--- src/rtl/mesh_pkg.sv ---
// Shared definitions for the mesh router output stage: port count,
// port index names, arbiter states and the modulo-step helper.
package mesh_pkg;

  localparam int N_PORTS = 5;

  typedef enum logic [2:0] {
    NORTH = 3'd0,
    EAST  = 3'd1,
    SOUTH = 3'd2,
    WEST  = 3'd3,
    LOCAL = 3'd4
  } port_e;

  typedef enum logic [1:0] {
    IDLE  = 2'd0,
    SEND  = 2'd1,
    STALL = 2'd2
  } arb_state_e;

  // Index base+offset folded into 0..n-1; callers keep base < n and offset < n.
  function automatic int rr_index(input int base, input int offset, input int n);
    int sum;
    sum = base + offset;
    return (sum >= n) ? sum - n : sum;
  endfunction

endpackage

--- src/rtl/rr_priority_encoder.sv ---
// Rotating-priority search: picks the first requesting port at or after
// ptr_i, wrapping modulo N_PORTS.
module rr_priority_encoder #(
  parameter int N_PORTS = mesh_pkg::N_PORTS,
  parameter int PTR_W   = (N_PORTS > 1) ? $clog2(N_PORTS) : 1
) (
  input  logic [N_PORTS-1:0] req_i,
  input  logic [PTR_W-1:0]   ptr_i,
  output logic [N_PORTS-1:0] grant_o,
  output logic               valid_o,
  output logic [PTR_W-1:0]   winner_o
);
  import mesh_pkg::*;

  logic [PTR_W-1:0] cand;

  always_comb begin
    grant_o  = '0;
    valid_o  = 1'b0;
    winner_o = '0;
    cand     = '0;
    for (int k = 0; k < N_PORTS; k++) begin
      cand = PTR_W'(rr_index(int'(ptr_i), k, N_PORTS));
      if (!valid_o && req_i[cand]) begin
        grant_o[cand] = 1'b1;
        valid_o       = 1'b1;
        winner_o      = cand;
      end
    end
  end

endmodule

--- src/rtl/output_port_arbiter.sv ---
// Output port arbiter: round-robin grant across input FIFOs into a
// one-deep output register that honours downstream hold.
//
//   state | meaning
//   IDLE  | output register empty; always accepts
//   SEND  | register full, last seen with holdIn low; accepts when holdIn low
//   STALL | register full, downstream holding; flit and rrPtr frozen
module output_port_arbiter #(
  parameter int FIFO_WIDTH = 64,
  parameter int N_PORTS    = mesh_pkg::N_PORTS
) (
  input  logic                  clk,
  input  logic                  reset,
  input  logic [N_PORTS-1:0]    requestValid,
  input  logic [FIFO_WIDTH-1:0] requestData [N_PORTS],
  output logic [N_PORTS-1:0]    requestPop,
  input  logic                  holdIn,
  output logic [FIFO_WIDTH-1:0] outData,
  output logic                  outWriteRequest
);
  import mesh_pkg::*;

  localparam int PTR_W = (N_PORTS > 1) ? $clog2(N_PORTS) : 1;

  arb_state_e            state_q, state_d;
  logic [FIFO_WIDTH-1:0] out_data_q, out_data_d;
  logic                  out_wr_q, out_wr_d;
  logic [PTR_W-1:0]      rr_ptr_q, rr_ptr_d;

  logic [N_PORTS-1:0]    grant;
  logic                  grant_valid;
  logic [PTR_W-1:0]      winner;
  logic                  accept;

  rr_priority_encoder #(
    .N_PORTS (N_PORTS),
    .PTR_W   (PTR_W)
  ) u_rr_priority_encoder (
    .req_i    (requestValid),
    .ptr_i    (rr_ptr_q),
    .grant_o  (grant),
    .valid_o  (grant_valid),
    .winner_o (winner)
  );

  always_ff @(posedge clk) begin
    if (reset) begin
      state_q    <= IDLE;
      out_data_q <= '0;
      out_wr_q   <= 1'b0;
      rr_ptr_q   <= '0;
    end else begin
      state_q    <= state_d;
      out_data_q <= out_data_d;
      out_wr_q   <= out_wr_d;
      rr_ptr_q   <= rr_ptr_d;
    end
  end

  always_comb begin
    state_d    = state_q;
    out_data_d = out_data_q;
    out_wr_d   = out_wr_q;
    rr_ptr_d   = rr_ptr_q;
    requestPop = '0;
    accept     = 1'b0;

    // A full register frees up the same cycle holdIn drops, so SEND and
    // STALL share the accept rule.
    case (state_q)
      IDLE:        accept = 1'b1;
      SEND, STALL: accept = !holdIn;
      default:     accept = 1'b0;
    endcase

    if (accept) begin
      if (grant_valid) begin
        requestPop = grant;
        out_data_d = requestData[winner];
        out_wr_d   = 1'b1;
        rr_ptr_d   = (winner == PTR_W'(N_PORTS - 1)) ? '0 : winner + 1'b1;
        state_d    = holdIn ? STALL : SEND;
      end else begin
        out_wr_d = 1'b0;
        state_d  = IDLE;
      end
    end else begin
      state_d = STALL;
    end

    if (reset) begin
      requestPop = '0;
    end
  end

  assign outData         = out_data_q;
  assign outWriteRequest = out_wr_q;

endmodule

--- config.mk ---
export PLATFORM = ihp-sg13g2
export DESIGN_NAME = output_port_arbiter
export DESIGN_NICKNAME = d
export VERILOG_FILES = /design/src/rtl/mesh_pkg.sv /design/src/rtl/rr_priority_encoder.sv /design/src/rtl/output_port_arbiter.sv
export SDC_FILE = /design/constraint.sdc
export NUM_CORES = 1
export LEC_CHECK = 0
export BUFFER_PORTS_ARGS = -buffer_cell sg13g2_buf_2
export CORE_ASPECT_RATIO = 2
export CORE_MARGIN = 22
export CORE_UTILIZATION = 49
export DETAILED_ROUTE_END_ITERATION = 10
export PLACE_DENSITY = 0.88
export SETUP_SLACK_MARGIN = 0.5
export SYNTH_ARGS = -nofsm -noshare
export SYNTH_HDL_FRONTEND = slang
export SYNTH_HIERARCHICAL = 1
export SYNTH_SLANG_ARGS = --single-unit
export TNS_END_PERCENT = 10
--- constraint.sdc ---
create_clock -name clk -period 2.6 [get_ports clk]
set_input_delay 0 -clock clk [delete_from_list [all_inputs] [get_ports clk]]
set_output_delay 0 -clock clk [all_outputs]
set_load 0.005 [all_outputs]
# == Word level (Yosys, flattened, before mapping) ==
# Cells that the tools add are included.
# totals
reg_bits,70
in_bits,328
output_inout_bits,70
wordCells,111
# op_classes
add_sub_neg,10
order_cmp,16
n_eq_ne,3
muxes,52
bitwise_logic,7
reduce_logical,18
# op_table
cell,count
$bmux 64 s3,1
$mux 64,2
$mux 5,8
$mux 3,11
$lt 3x4->1 const B,5
$or 5x5->5,4
$ge 4x3->1 const B,4
$mux 1,16
$bmux 1 s3,5
$demux 1 s3,5
$ge 3x1->1 const B,5
$sub 3x3->3 const B,5
$logic_and 1x1->1,9
$add 3x2->4 const B,2
$mux 2,3
$logic_not 1->1,5
$add 3x1->4 const B,1
$add 3x3->4 const B,1
$ge 4x4->1 const B,1
$not 3->4,1
$add 3x1->3 const B,1
$eq 3x3->1 const B,1
$ge 3x3->1 const B,1
$reduce_or 3->1,1
7 further kinds,8

# == Logic depth before layout (Yosys ltp) ==
# Gate-level depths: netlist of the first run.
# logic_depth
depth_word,21
mapped_depth,17
ltp_nobuf,11

# == By module ==
# Netlist of the first run, hierarchy kept.
# by_module_without_submodules
module,n_inst,cells_per_inst,area_each_um2,seq_area_each_um2
output_port_arbiter,1,689,10547.1,3429.2
rr_priority_encoder,1,160,1658.1,0.0

# == Worst setup path after synthesis of the first run ==
# No wires, ideal clock.
# synth_timing
kind,register to register
from,register rr_ptr_q[1]
to,"register out_data_q[42], in the netlist outData[42]"
setup_time_ns,0.138
arrival_time_ns,1.899
required_time_ns,2.462
path_slack_ns,0.563
stages_incl_launch_ff,16
path_buffers,5
period_less_slack_ns,2.037
path_cell_list,dfrbpq_1 -> buf_16 -> nor2b_2 -> a22oi_1 -> a221oi_1 -> or2_1 -> buf_8 -> nor2_1 -> a21oi_1 -> nand4_1 -> buf_8 -> buf_8 -> buf_2 -> mux2_1 -> o21ai_1 -> a221oi_1
# synth_via
elab_chain_len,21
elab_cells_between_ends,52
cone_classes,9 x add/sub; 5 x order compare; 28 x mux; 1 x bitwise; 9 x reduce/logical
# synth_lines
element,line,source
from (decl),output_port_arbiter.sv:28,"logic [PTR_W-1:0] rr_ptr_q, rr_ptr_d;"
from (signal assigned),output_port_arbiter.sv:56,rr_ptr_q <= rr_ptr_d;
branches (longest 16 deep; another with $add 3x1->4),n/a,
$mux 3 (*),rr_priority_encoder.sv:24,if (!valid_o && req_i[cand]) begin
named net winner[0],output_port_arbiter.sv:32,logic [PTR_W-1:0] winner;
$not 3->4 (not written as such) (*),output_port_arbiter.sv:79,out_data_d = requestData[winner];
$bmux 64 s3 (*),output_port_arbiter.sv:79,
$mux 64 (not written as such) (*) (2 in a row),output_port_arbiter.sv:79,
to (signal assigned),output_port_arbiter.sv:54,out_data_q <= out_data_d;
to (decl),output_port_arbiter.sv:26,"logic [FIFO_WIDTH-1:0] out_data_q, out_data_d;"
# Mark *: on every way through the listed nets, which the timed path passes. The select of a mux whose other input is x is not followed.
# A chain may end at the register's enable or synchronous reset.

# == Worst setup path in the final report of the first run ==
# layout_timing
from,register rr_ptr_q[0]
to,"register out_data_q[29], in the netlist outData[29]"
# The elaborated chain is that of the path after synthesis.

==> impl_metrics.xml, run 1 <==
<?xml version="1.0" encoding="UTF-8"?>
<metrics>
  <group name="outcome">
    <metric name="outcome" unit="">finished with violations</metric>
    <metric name="failed_checks" unit="">max-fanout violations</metric>
  </group>
  <group name="logic_synthesis">
    <metric name="instance_count_of_the_mapped_netlist" unit="">849</metric>
    <metric name="synth_area" unit="sq um">12200</metric>
    <metric name="yosysWarnings" unit="">4</metric>
    <metric name="synth_top_cells_by_area" unit="">dfrbpq_1 28%, mux2_1 20%, a21oi_1 10%</metric>
    <metric name="yosys.cell_count.top_type" unit="">a21oi_1</metric>
    <metric name="yosys_register_bits" unit="">70</metric>
    <metric name="ys_top_cells_by_count" unit="">137 x a21oi_1, 133 x mux2_1, 87 x o21ai_1, 75 x nand2b_1, 71 x inv_1</metric>
    <metric name="yosysTopAreaCellShare" unit="%">28.1</metric>
    <metric name="netlist.top_cell.by_area" unit="">dfrbpq_1</metric>
    <metric name="dominantRegCellSynth" unit="">dfrbpq_1</metric>
    <metric name="netlist_cell_types" unit="">36</metric>
    <metric name="synth_area_per_cell" unit="sq um">14.4</metric>
    <metric name="sequential_element_share_of_the_synthesized_area" unit="%">28.1</metric>
  </group>
  <group name="finish">
    <metric name="drive_gt1_share" unit="%">37.8</metric>
    <metric name="relative_area_change_from_synthesis_to_final_layout" unit="%">62.0</metric>
    <metric name="nets" unit="">1847</metric>
    <metric name="diodes" unit="">0</metric>
  </group>
  <group name="clocking">
    <metric name="cts.htree.levels" unit="">4</metric>
    <metric name="clk-insertion-delay-late" unit="ns">0.30</metric>
    <metric name="cts-buffers-inserted" unit="">17</metric>
    <metric name="ctsLongestPathBuffers" unit="">2</metric>
    <metric name="clock-sinks" unit="">70</metric>
    <metric name="cts_tree" unit="">built</metric>
    <metric name="ctsRootBufferMaster" unit="">buf_8</metric>
    <metric name="clkTransAtPathRegs" unit="ns">0.03</metric>
  </group>
  <group name="sta">
    <metric name="tns" unit="ns">0</metric>
    <metric name="slew_headroom" unit="%">88.1</metric>
    <metric name="final_hold_viols" unit="">0</metric>
    <metric name="rsz0062_at_grt" unit="">yes</metric>
    <metric name="clock.fmax" unit="MHz">417</metric>
    <metric name="max_slew_violation_total_from_the_final_report" unit="">0</metric>
    <metric name="finalWorstPathRequiredPeriod" unit="ns">2.40</metric>
    <metric name="timing.clock.skew" unit="ns">0.00736</metric>
    <metric name="fin_crit_sh" unit="%">92.3</metric>
    <metric name="timing_worst_slew_pin_value" unit="ns">0.297</metric>
    <metric name="setup_viol" unit="">0</metric>
    <metric name="max_fanout_violation_count" unit="">1</metric>
  </group>
  <group name="run">
    <metric name="maxCapViolCount" unit="">0</metric>
  </group>
  <group name="drt">
    <metric name="routedWlPerCell" unit="um">37.3</metric>
    <metric name="drt-metal2-wl" unit="um">25500</metric>
    <metric name="finalWirelength" unit="um">57000</metric>
    <metric name="metal4RoutedLength" unit="um">9540</metric>
    <metric name="highest_layer" unit="">Metal5</metric>
    <metric name="route.antenna.remaining_nets" unit="">0</metric>
    <metric name="detailedRoute.firstIterationViolations" unit="">1356</metric>
    <metric name="drt_pass1_iterations" unit="">7</metric>
    <metric name="routed-via-count" unit="">10600</metric>
    <metric name="vias_per_cell" unit="">6.91</metric>
    <metric name="dr_wl_metal3" unit="um">21900</metric>
    <metric name="drt_drc_violations_left" unit="">0</metric>
  </group>
  <group name="worst_setup_path">
    <metric name="cp_data_required_time" unit="ns">2.74</metric>
    <metric name="setup.worst_path.end_class" unit="">flip-flop</metric>
    <metric name="cp_data_arrival_time" unit="ns">2.54</metric>
    <metric name="critical_path.startpoint_type" unit="">flip-flop</metric>
    <metric name="timing.setup.critical_path_class" unit="">flip-flop to flip-flop</metric>
    <metric name="crit_fanout" unit="">8</metric>
  </group>
  <group name="die">
    <metric name="initial_core_util" unit="%">50.0</metric>
    <metric name="num_tap_cells" unit="">0</metric>
    <metric name="io-pin-count" unit="">398</metric>
    <metric name="area_of_the_die" unit="sq um">41600</metric>
    <metric name="die_w" unit="um">156</metric>
    <metric name="fp-row-count" unit="">58</metric>
    <metric name="coreArea" unit="sq um">24400</metric>
    <metric name="die_height" unit="um">267</metric>
  </group>
  <group name="worst_hold_path">
    <metric name="min-delay-path-class" unit="">primary input to flip-flop</metric>
  </group>
  <group name="placed_design">
    <metric name="port-buffer-count" unit="">397</metric>
    <metric name="estimated_wirelength_of_the_detail_placed_design" unit="um">36000</metric>
    <metric name="place.gp.congestion" unit="">0.652</metric>
  </group>
  <group name="global_route">
    <metric name="grt_pass1_vias" unit="">9161</metric>
    <metric name="grt_use_total" unit="%">15.7</metric>
    <metric name="global_route.overflow_total" unit="">0</metric>
    <metric name="grt_start_max_net_pins" unit="">17</metric>
    <metric name="number_of_antenna_violations_at_the_first_check_in_global_routing" unit="">0</metric>
    <metric name="first_pass_grt_wire_length" unit="um">71600</metric>
  </group>
</metrics>
-- worst max-delay path: stages, from the launching register on --
cell and delay [ns]:
dfrbpq_2 0.21, buf_8 0.10, nor2b_2 0.09, a22oi_1 0.11, a221oi_1 0.31, or2_2 0.20, buf_1 0.08, nor2_1 0.04
a21oi_1 0.08, nand4_1 0.13, buf_4 0.12, buf_8 0.09, buf_1 0.16, nand2b_1 0.15, a21oi_1 0.12, o21ai_1 0.08
a221oi_1 0.16
-- through the flow --
stage               worst slack (ns)  instances  util (%)  hold slack (ns)  area [sq um]
floorplan                      0.563        918         -           0.0587         12700
global placement               0.197       1381      67.7            0.138         16500
detailed placement             0.157       1381      67.7            0.138         16500
CTS                            0.474       1505      78.0         0.000201         19000
global route                   0.135       1527      81.0           0.0104         19800
finish                         0.199       1527      81.0           0.0110         19800
-- cell families (layout without fill, tap and decap cells) --
kind of cell,after synthesis,after routing,synth area share [%]
xor gates and xnor gates,2,2,0.238
muxes,134,134,20.1
DFF,70,70,28.1
and+or+nand+nor,177,177,13.3
buffers and inverters,160,769,12.2
other,1,70,0.0595
AOI/OAI and AO/OA,305,305,26.0
-- path summary, 6_finish.rpt --
check / slack (ns) / depth (start not counted) / end / startpoint
worst max-delay path: 0.20 / 16 / outData[29] / rr_ptr_q[0]
worst min-delay path: 0.01 / 5 / outData[40] / requestData[40]
worst max register to register: 0.20 / 16 / outData[29] / rr_ptr_q[0]
worst min register to register: 0.31 / 2 / outData[22] / outData[22]
-- layout make-up --
| class | count | area [sq um] |
|---|---|---|
| Clock buffer | 17 | 749 |
| Timing Repair Buffer | 670 | 7150 |
| Multi-Input combinational cell | 618 | 7470 |
| Tie cell | 70 | 508 |
| Sequential cell | 70 | 3430 |
| Inverter | 72 | 399 |
| Clock inverter | 10 | 54.4 |
| Fill cell | 828 | 4650 |
-- registers in the layout, summed over array words and instances, names as in the netlist --
| signal | cells |
|---|---|
| outWriteRequest | 1 |
| rr_ptr_q | 3 |
| outData | 64 |
| state_q | 2 |
-- placed cells by master, fill, tap and decap left out, drive strengths merged, types with 21 or more instances in the layout --
master / netlist / layout
buf: 88 / 636
a21oi: 139 / 139
mux2: 133 / 133
o21ai: 87 / 87
inv: 72 / 82
nand2b: 75 / 75
tiehi: 1 / 70
dfrbpq: 70 / 70
a221oi: 68 / 68
dlygate4sd3: 0 / 51
nor2: 21 / 21
-- per-layer routing --
| metal | vias up | GRT usage [%] |
|---|---|---|
| Metal1 | 4388 | - |
| Metal2 | 4915 | 41.3 |
| Metal3 | 1217 | 21.4 |
| Metal4 | 30 | 2.61 |
| Metal5 | - | 0 |
-- repair_timing --
item	CTS	global route
endpoints found under the hold margin	53	0
hold buffers	51	0
endpoints found under the setup margin	74	74
pin swaps	28	46
resized for setup	101	96
setup buffers	46	22
Power of run 1 is left out: the tool's default activity adds up to more than one toggle a clock period on the data nets, which glitch-free logic cannot reach.
==> run 2: changes to the inputs <==
- CORE_UTILIZATION: 49 -> 47
- PLACE_DENSITY: 0.88 -> 0.89
- SETUP_SLACK_MARGIN: 0.5 -> default
- SYNTH_HIERARCHICAL: 1 -> default
==> run 2 against run 1 <==
  * The flow finishes with violations (max-fanout violations, negative setup slack)
  * Die area fell by 7.5%
  * Cell count decreased by 10%
  * Sequential cell count stayed put
  * Critical path depth up 1
  * Clock-buffer cell count unchanged
  * Clock skew is 0.0026 ns lower
  * Global-route usage grew 4.0 points
==> impl_metrics.xml, run 2 <==
<?xml version="1.0" encoding="UTF-8"?>
<metrics>
  <group name="worst_setup_path">
    <metric name="timing.rr.start" unit="">rr_ptr_q[2]</metric>
    <metric name="cp_data_arrival_time" unit="ns">2.89</metric>
    <metric name="worst-r2r-setup-slack" unit="ns">-0.12</metric>
    <metric name="crit_fanout" unit="">8</metric>
    <metric name="timing.rr.end" unit="">outData[29]</metric>
    <metric name="timing.setup.critical_path_class" unit="">flip-flop to flip-flop</metric>
    <metric name="cp_data_required_time" unit="ns">2.77</metric>
    <metric name="r2r.worst_path.cells" unit="">17</metric>
    <metric name="critical_path.startpoint_type" unit="">flip-flop</metric>
    <metric name="setup.worst_path.end_class" unit="">flip-flop</metric>
  </group>
  <group name="drt">
    <metric name="routed-via-count" unit="">10100</metric>
    <metric name="detailedRoute.firstIterationViolations" unit="">1439</metric>
    <metric name="routedWlPerCell" unit="um">45.5</metric>
    <metric name="vias_per_cell" unit="">7.41</metric>
    <metric name="finalWirelength" unit="um">62200</metric>
    <metric name="drt_pass1_iterations" unit="">5</metric>
    <metric name="route.antenna.remaining_nets" unit="">0</metric>
    <metric name="drt_drc_violations_left" unit="">0</metric>
  </group>
  <group name="outcome">
    <metric name="failed_checks" unit="">max-fanout violations, negative setup slack</metric>
    <metric name="outcome" unit="">finished with violations</metric>
  </group>
  <group name="global_route">
    <metric name="grt_use_total" unit="%">19.8</metric>
    <metric name="global_route.overflow_total" unit="">0</metric>
    <metric name="first_pass_grt_wire_length" unit="um">78700</metric>
    <metric name="grt_start_max_net_pins" unit="">17</metric>
    <metric name="number_of_antenna_violations_at_the_first_check_in_global_routing" unit="">1</metric>
    <metric name="grt_pass1_vias" unit="">9028</metric>
  </group>
  <group name="logic_synthesis">
    <metric name="synth_area_per_cell" unit="sq um">16.7</metric>
    <metric name="yosys.cell_count.top_type" unit="">mux2_1</metric>
    <metric name="synth_area" unit="sq um">10600</metric>
    <metric name="ys_top_cells_by_count" unit="">146 x mux2_1, 144 x a22oi_1, 78 x nand2_1, 70 x dfrbpq_1, 21 x nor2_1</metric>
    <metric name="instance_count_of_the_mapped_netlist" unit="">633</metric>
    <metric name="yosysTopAreaCellShare" unit="%">32.4</metric>
    <metric name="netlist_cell_types" unit="">31</metric>
    <metric name="sequential_element_share_of_the_synthesized_area" unit="%">32.4</metric>
    <metric name="yosysWarnings" unit="">1</metric>
    <metric name="netlist.top_cell.by_area" unit="">dfrbpq_1</metric>
    <metric name="yosys_register_bits" unit="">70</metric>
    <metric name="synth_top_cells_by_area" unit="">dfrbpq_1 32%, mux2_1 25%, a22oi_1 15%</metric>
    <metric name="dominantRegCellSynth" unit="">dfrbpq_1</metric>
  </group>
  <group name="clocking">
    <metric name="cts-buffers-inserted" unit="">17</metric>
    <metric name="ctsLongestPathBuffers" unit="">2</metric>
    <metric name="clkTransAtPathRegs" unit="ns">0.03</metric>
    <metric name="ctsRootBufferMaster" unit="">buf_8</metric>
    <metric name="cts_tree" unit="">built</metric>
    <metric name="clk-insertion-delay-late" unit="ns">0.30</metric>
    <metric name="clock-sinks" unit="">70</metric>
    <metric name="cts.htree.levels" unit="">4</metric>
  </group>
  <group name="finish">
    <metric name="fillCellCount" unit="">570</metric>
    <metric name="nets" unit="">1687</metric>
    <metric name="drive_gt1_share" unit="%">36.5</metric>
    <metric name="mostFrequentLayoutCell" unit="">buf_2</metric>
    <metric name="relative_area_change_from_synthesis_to_final_layout" unit="%">76.2</metric>
    <metric name="finalInstanceArea" unit="sq um">18600</metric>
    <metric name="layout.area.seq" unit="sq um">3430</metric>
    <metric name="largest_reg_flops" unit="">64</metric>
    <metric name="layout_common_cells" unit="">437 x buf_2, 174 x dlygate4sd3_1, 146 x mux2_1, 144 x a22oi_1, 71 x nand2_1</metric>
    <metric name="multi_input_area" unit="sq um">6050</metric>
  </group>
  <group name="die">
    <metric name="coreArea" unit="sq um">22000</metric>
    <metric name="initial_core_util" unit="%">48.2</metric>
    <metric name="die_w" unit="um">150</metric>
    <metric name="fp-row-count" unit="">55</metric>
    <metric name="area_of_the_die" unit="sq um">38500</metric>
    <metric name="die_height" unit="um">256</metric>
    <metric name="num_tap_cells" unit="">0</metric>
    <metric name="io-pin-count" unit="">398</metric>
  </group>
  <group name="sta">
    <metric name="clock.fmax" unit="MHz">368</metric>
    <metric name="fin_worst_hold_slack" unit="ns">0.0238</metric>
    <metric name="fin_crit_sh" unit="%">105</metric>
    <metric name="timing_worst_slew_pin_value" unit="ns">0.433</metric>
    <metric name="finalWorstPathRequiredPeriod" unit="ns">2.72</metric>
    <metric name="max_fanout_violation_count" unit="">1</metric>
    <metric name="timing.clock.skew" unit="ns">0.00477</metric>
    <metric name="setup_ws" unit="ns">-0.120</metric>
    <metric name="slew_headroom" unit="%">82.7</metric>
    <metric name="max_slew_violation_total_from_the_final_report" unit="">0</metric>
    <metric name="setup_viol" unit="">60</metric>
    <metric name="final_hold_viols" unit="">0</metric>
  </group>
  <group name="worst_hold_path">
    <metric name="min_to" unit="">outData[14]</metric>
    <metric name="min-delay-path-class" unit="">primary input to flip-flop</metric>
    <metric name="worst_hold_path_startpoint" unit="">requestData[142]</metric>
    <metric name="min_delay_path_depth" unit="">4</metric>
  </group>
  <group name="placed_design">
    <metric name="place.gp.congestion" unit="">0.666</metric>
    <metric name="postPlaceCellArea" unit="sq um">14500</metric>
    <metric name="estimated_wirelength_of_the_detail_placed_design" unit="um">33400</metric>
    <metric name="dpl_worst_slack" unit="ns">-0.0542</metric>
    <metric name="port-buffer-count" unit="">397</metric>
  </group>
  <group name="power_and_ir_drop">
    <metric name="power.density_cell_area" unit="nW/um^2">575</metric>
    <metric name="peakVddDrop" unit="V">0.00911</metric>
    <metric name="power.leakage" unit="uW">0.460</metric>
  </group>
  <group name="run">
    <metric name="maxCapViolCount" unit="">0</metric>
  </group>
</metrics>
==> run 2: cell families after synthesis <==
kind of cell	after synthesis	synth area share, %
compound gates	183	18.5
flops	70	32.4
other cells	1	0.0686
buf+inv	73	10.8
simple gates	158	12.4
mux	148	25.8
==> run 2: final cells by class <==
type | instances | share of cell area (%)
multi-input combinational | 489 | 32.5
inverter | 7 | 0.224
clock buffer | 17 | 4.02
timing repair buffer | 704 | 41.8
antenna | 1 | 0.0292
sequential | 70 | 18.4
tie | 70 | 2.73
clock inverter | 10 | 0.292
==> run 2: layer usage <==
| metal | up-vias | track usage [%] | wire length, um |
|---|---|---|---|
| Metal1 | 3823 | - | - |
| Metal2 | 4772 | 48.1 | 24500 |
| Metal3 | 1464 | 25.7 | 23100 |
| Metal4 | 83 | 8.74 | 14300 |
| Metal5 | - | 0.0190 | 347 |
==> run 2: stage by stage <==
step                power [uW]  setup TNS, ns  util, %  std cells
floorplan                 6650              0        -        702
global placement          7590              0     66.2       1134
detailed placement        7750        -0.0542     66.2       1135
CTS                       9330              0     83.2       1341
global route             10900          -7.74     84.9       1368
finish                   10700          -3.51     84.9       1368
==> run 2: how the worst max path moves through the flow <==
stage                 from          end  slack [ns]  depth (start not counted)
2_1_floorplan  rr_ptr_q[2]  outData[63]        0.67                         15
3_3_place_gp   rr_ptr_q[2]  outData[57]        0.22                         13
3_5_place_dp   rr_ptr_q[2]  outData[58]       -0.05                         16
4_1_cts        rr_ptr_q[2]  outData[14]        0.01                         15
5_1_grt        rr_ptr_q[2]  outData[36]       -0.19                         17
6_report       rr_ptr_q[2]  outData[29]       -0.12                         17
==> run 2: worst max-delay path, cell delays in order (launching register included) <==
cell,delay [ns]
dfrbpq_2,0.24
buf_2,0.13
inv_1,0.13
o21ai_1,0.14
a22oi_1,0.21
a221oi_1,0.13
buf_2,0.13
buf_1,0.09
buf_1,0.11
nand3_1,0.06
a21o_1,0.14
nand4_1,0.21
nor4_2,0.22
buf_1,0.16
buf_8,0.12
buf_1,0.15
a22oi_1,0.13
nand2_1,0.10
==> run 2: power by group <==
part	total, uW	switching [uW]	internal (uW)
sequential	2300	200	2110
clock	1380	448	932
combinational	7030	3590	3440
==> run 2: repair_timing <==
item                                    4_1_cts  5_1_grt
setup buffers                                 1       29
endpoints found under the hold margin        70        0
pin swaps                                     1       23
endpoints found under the setup margin        6       66
hold buffers                                178        0
gates resized for setup                       2       53
(Power assumes the default switching activity.)
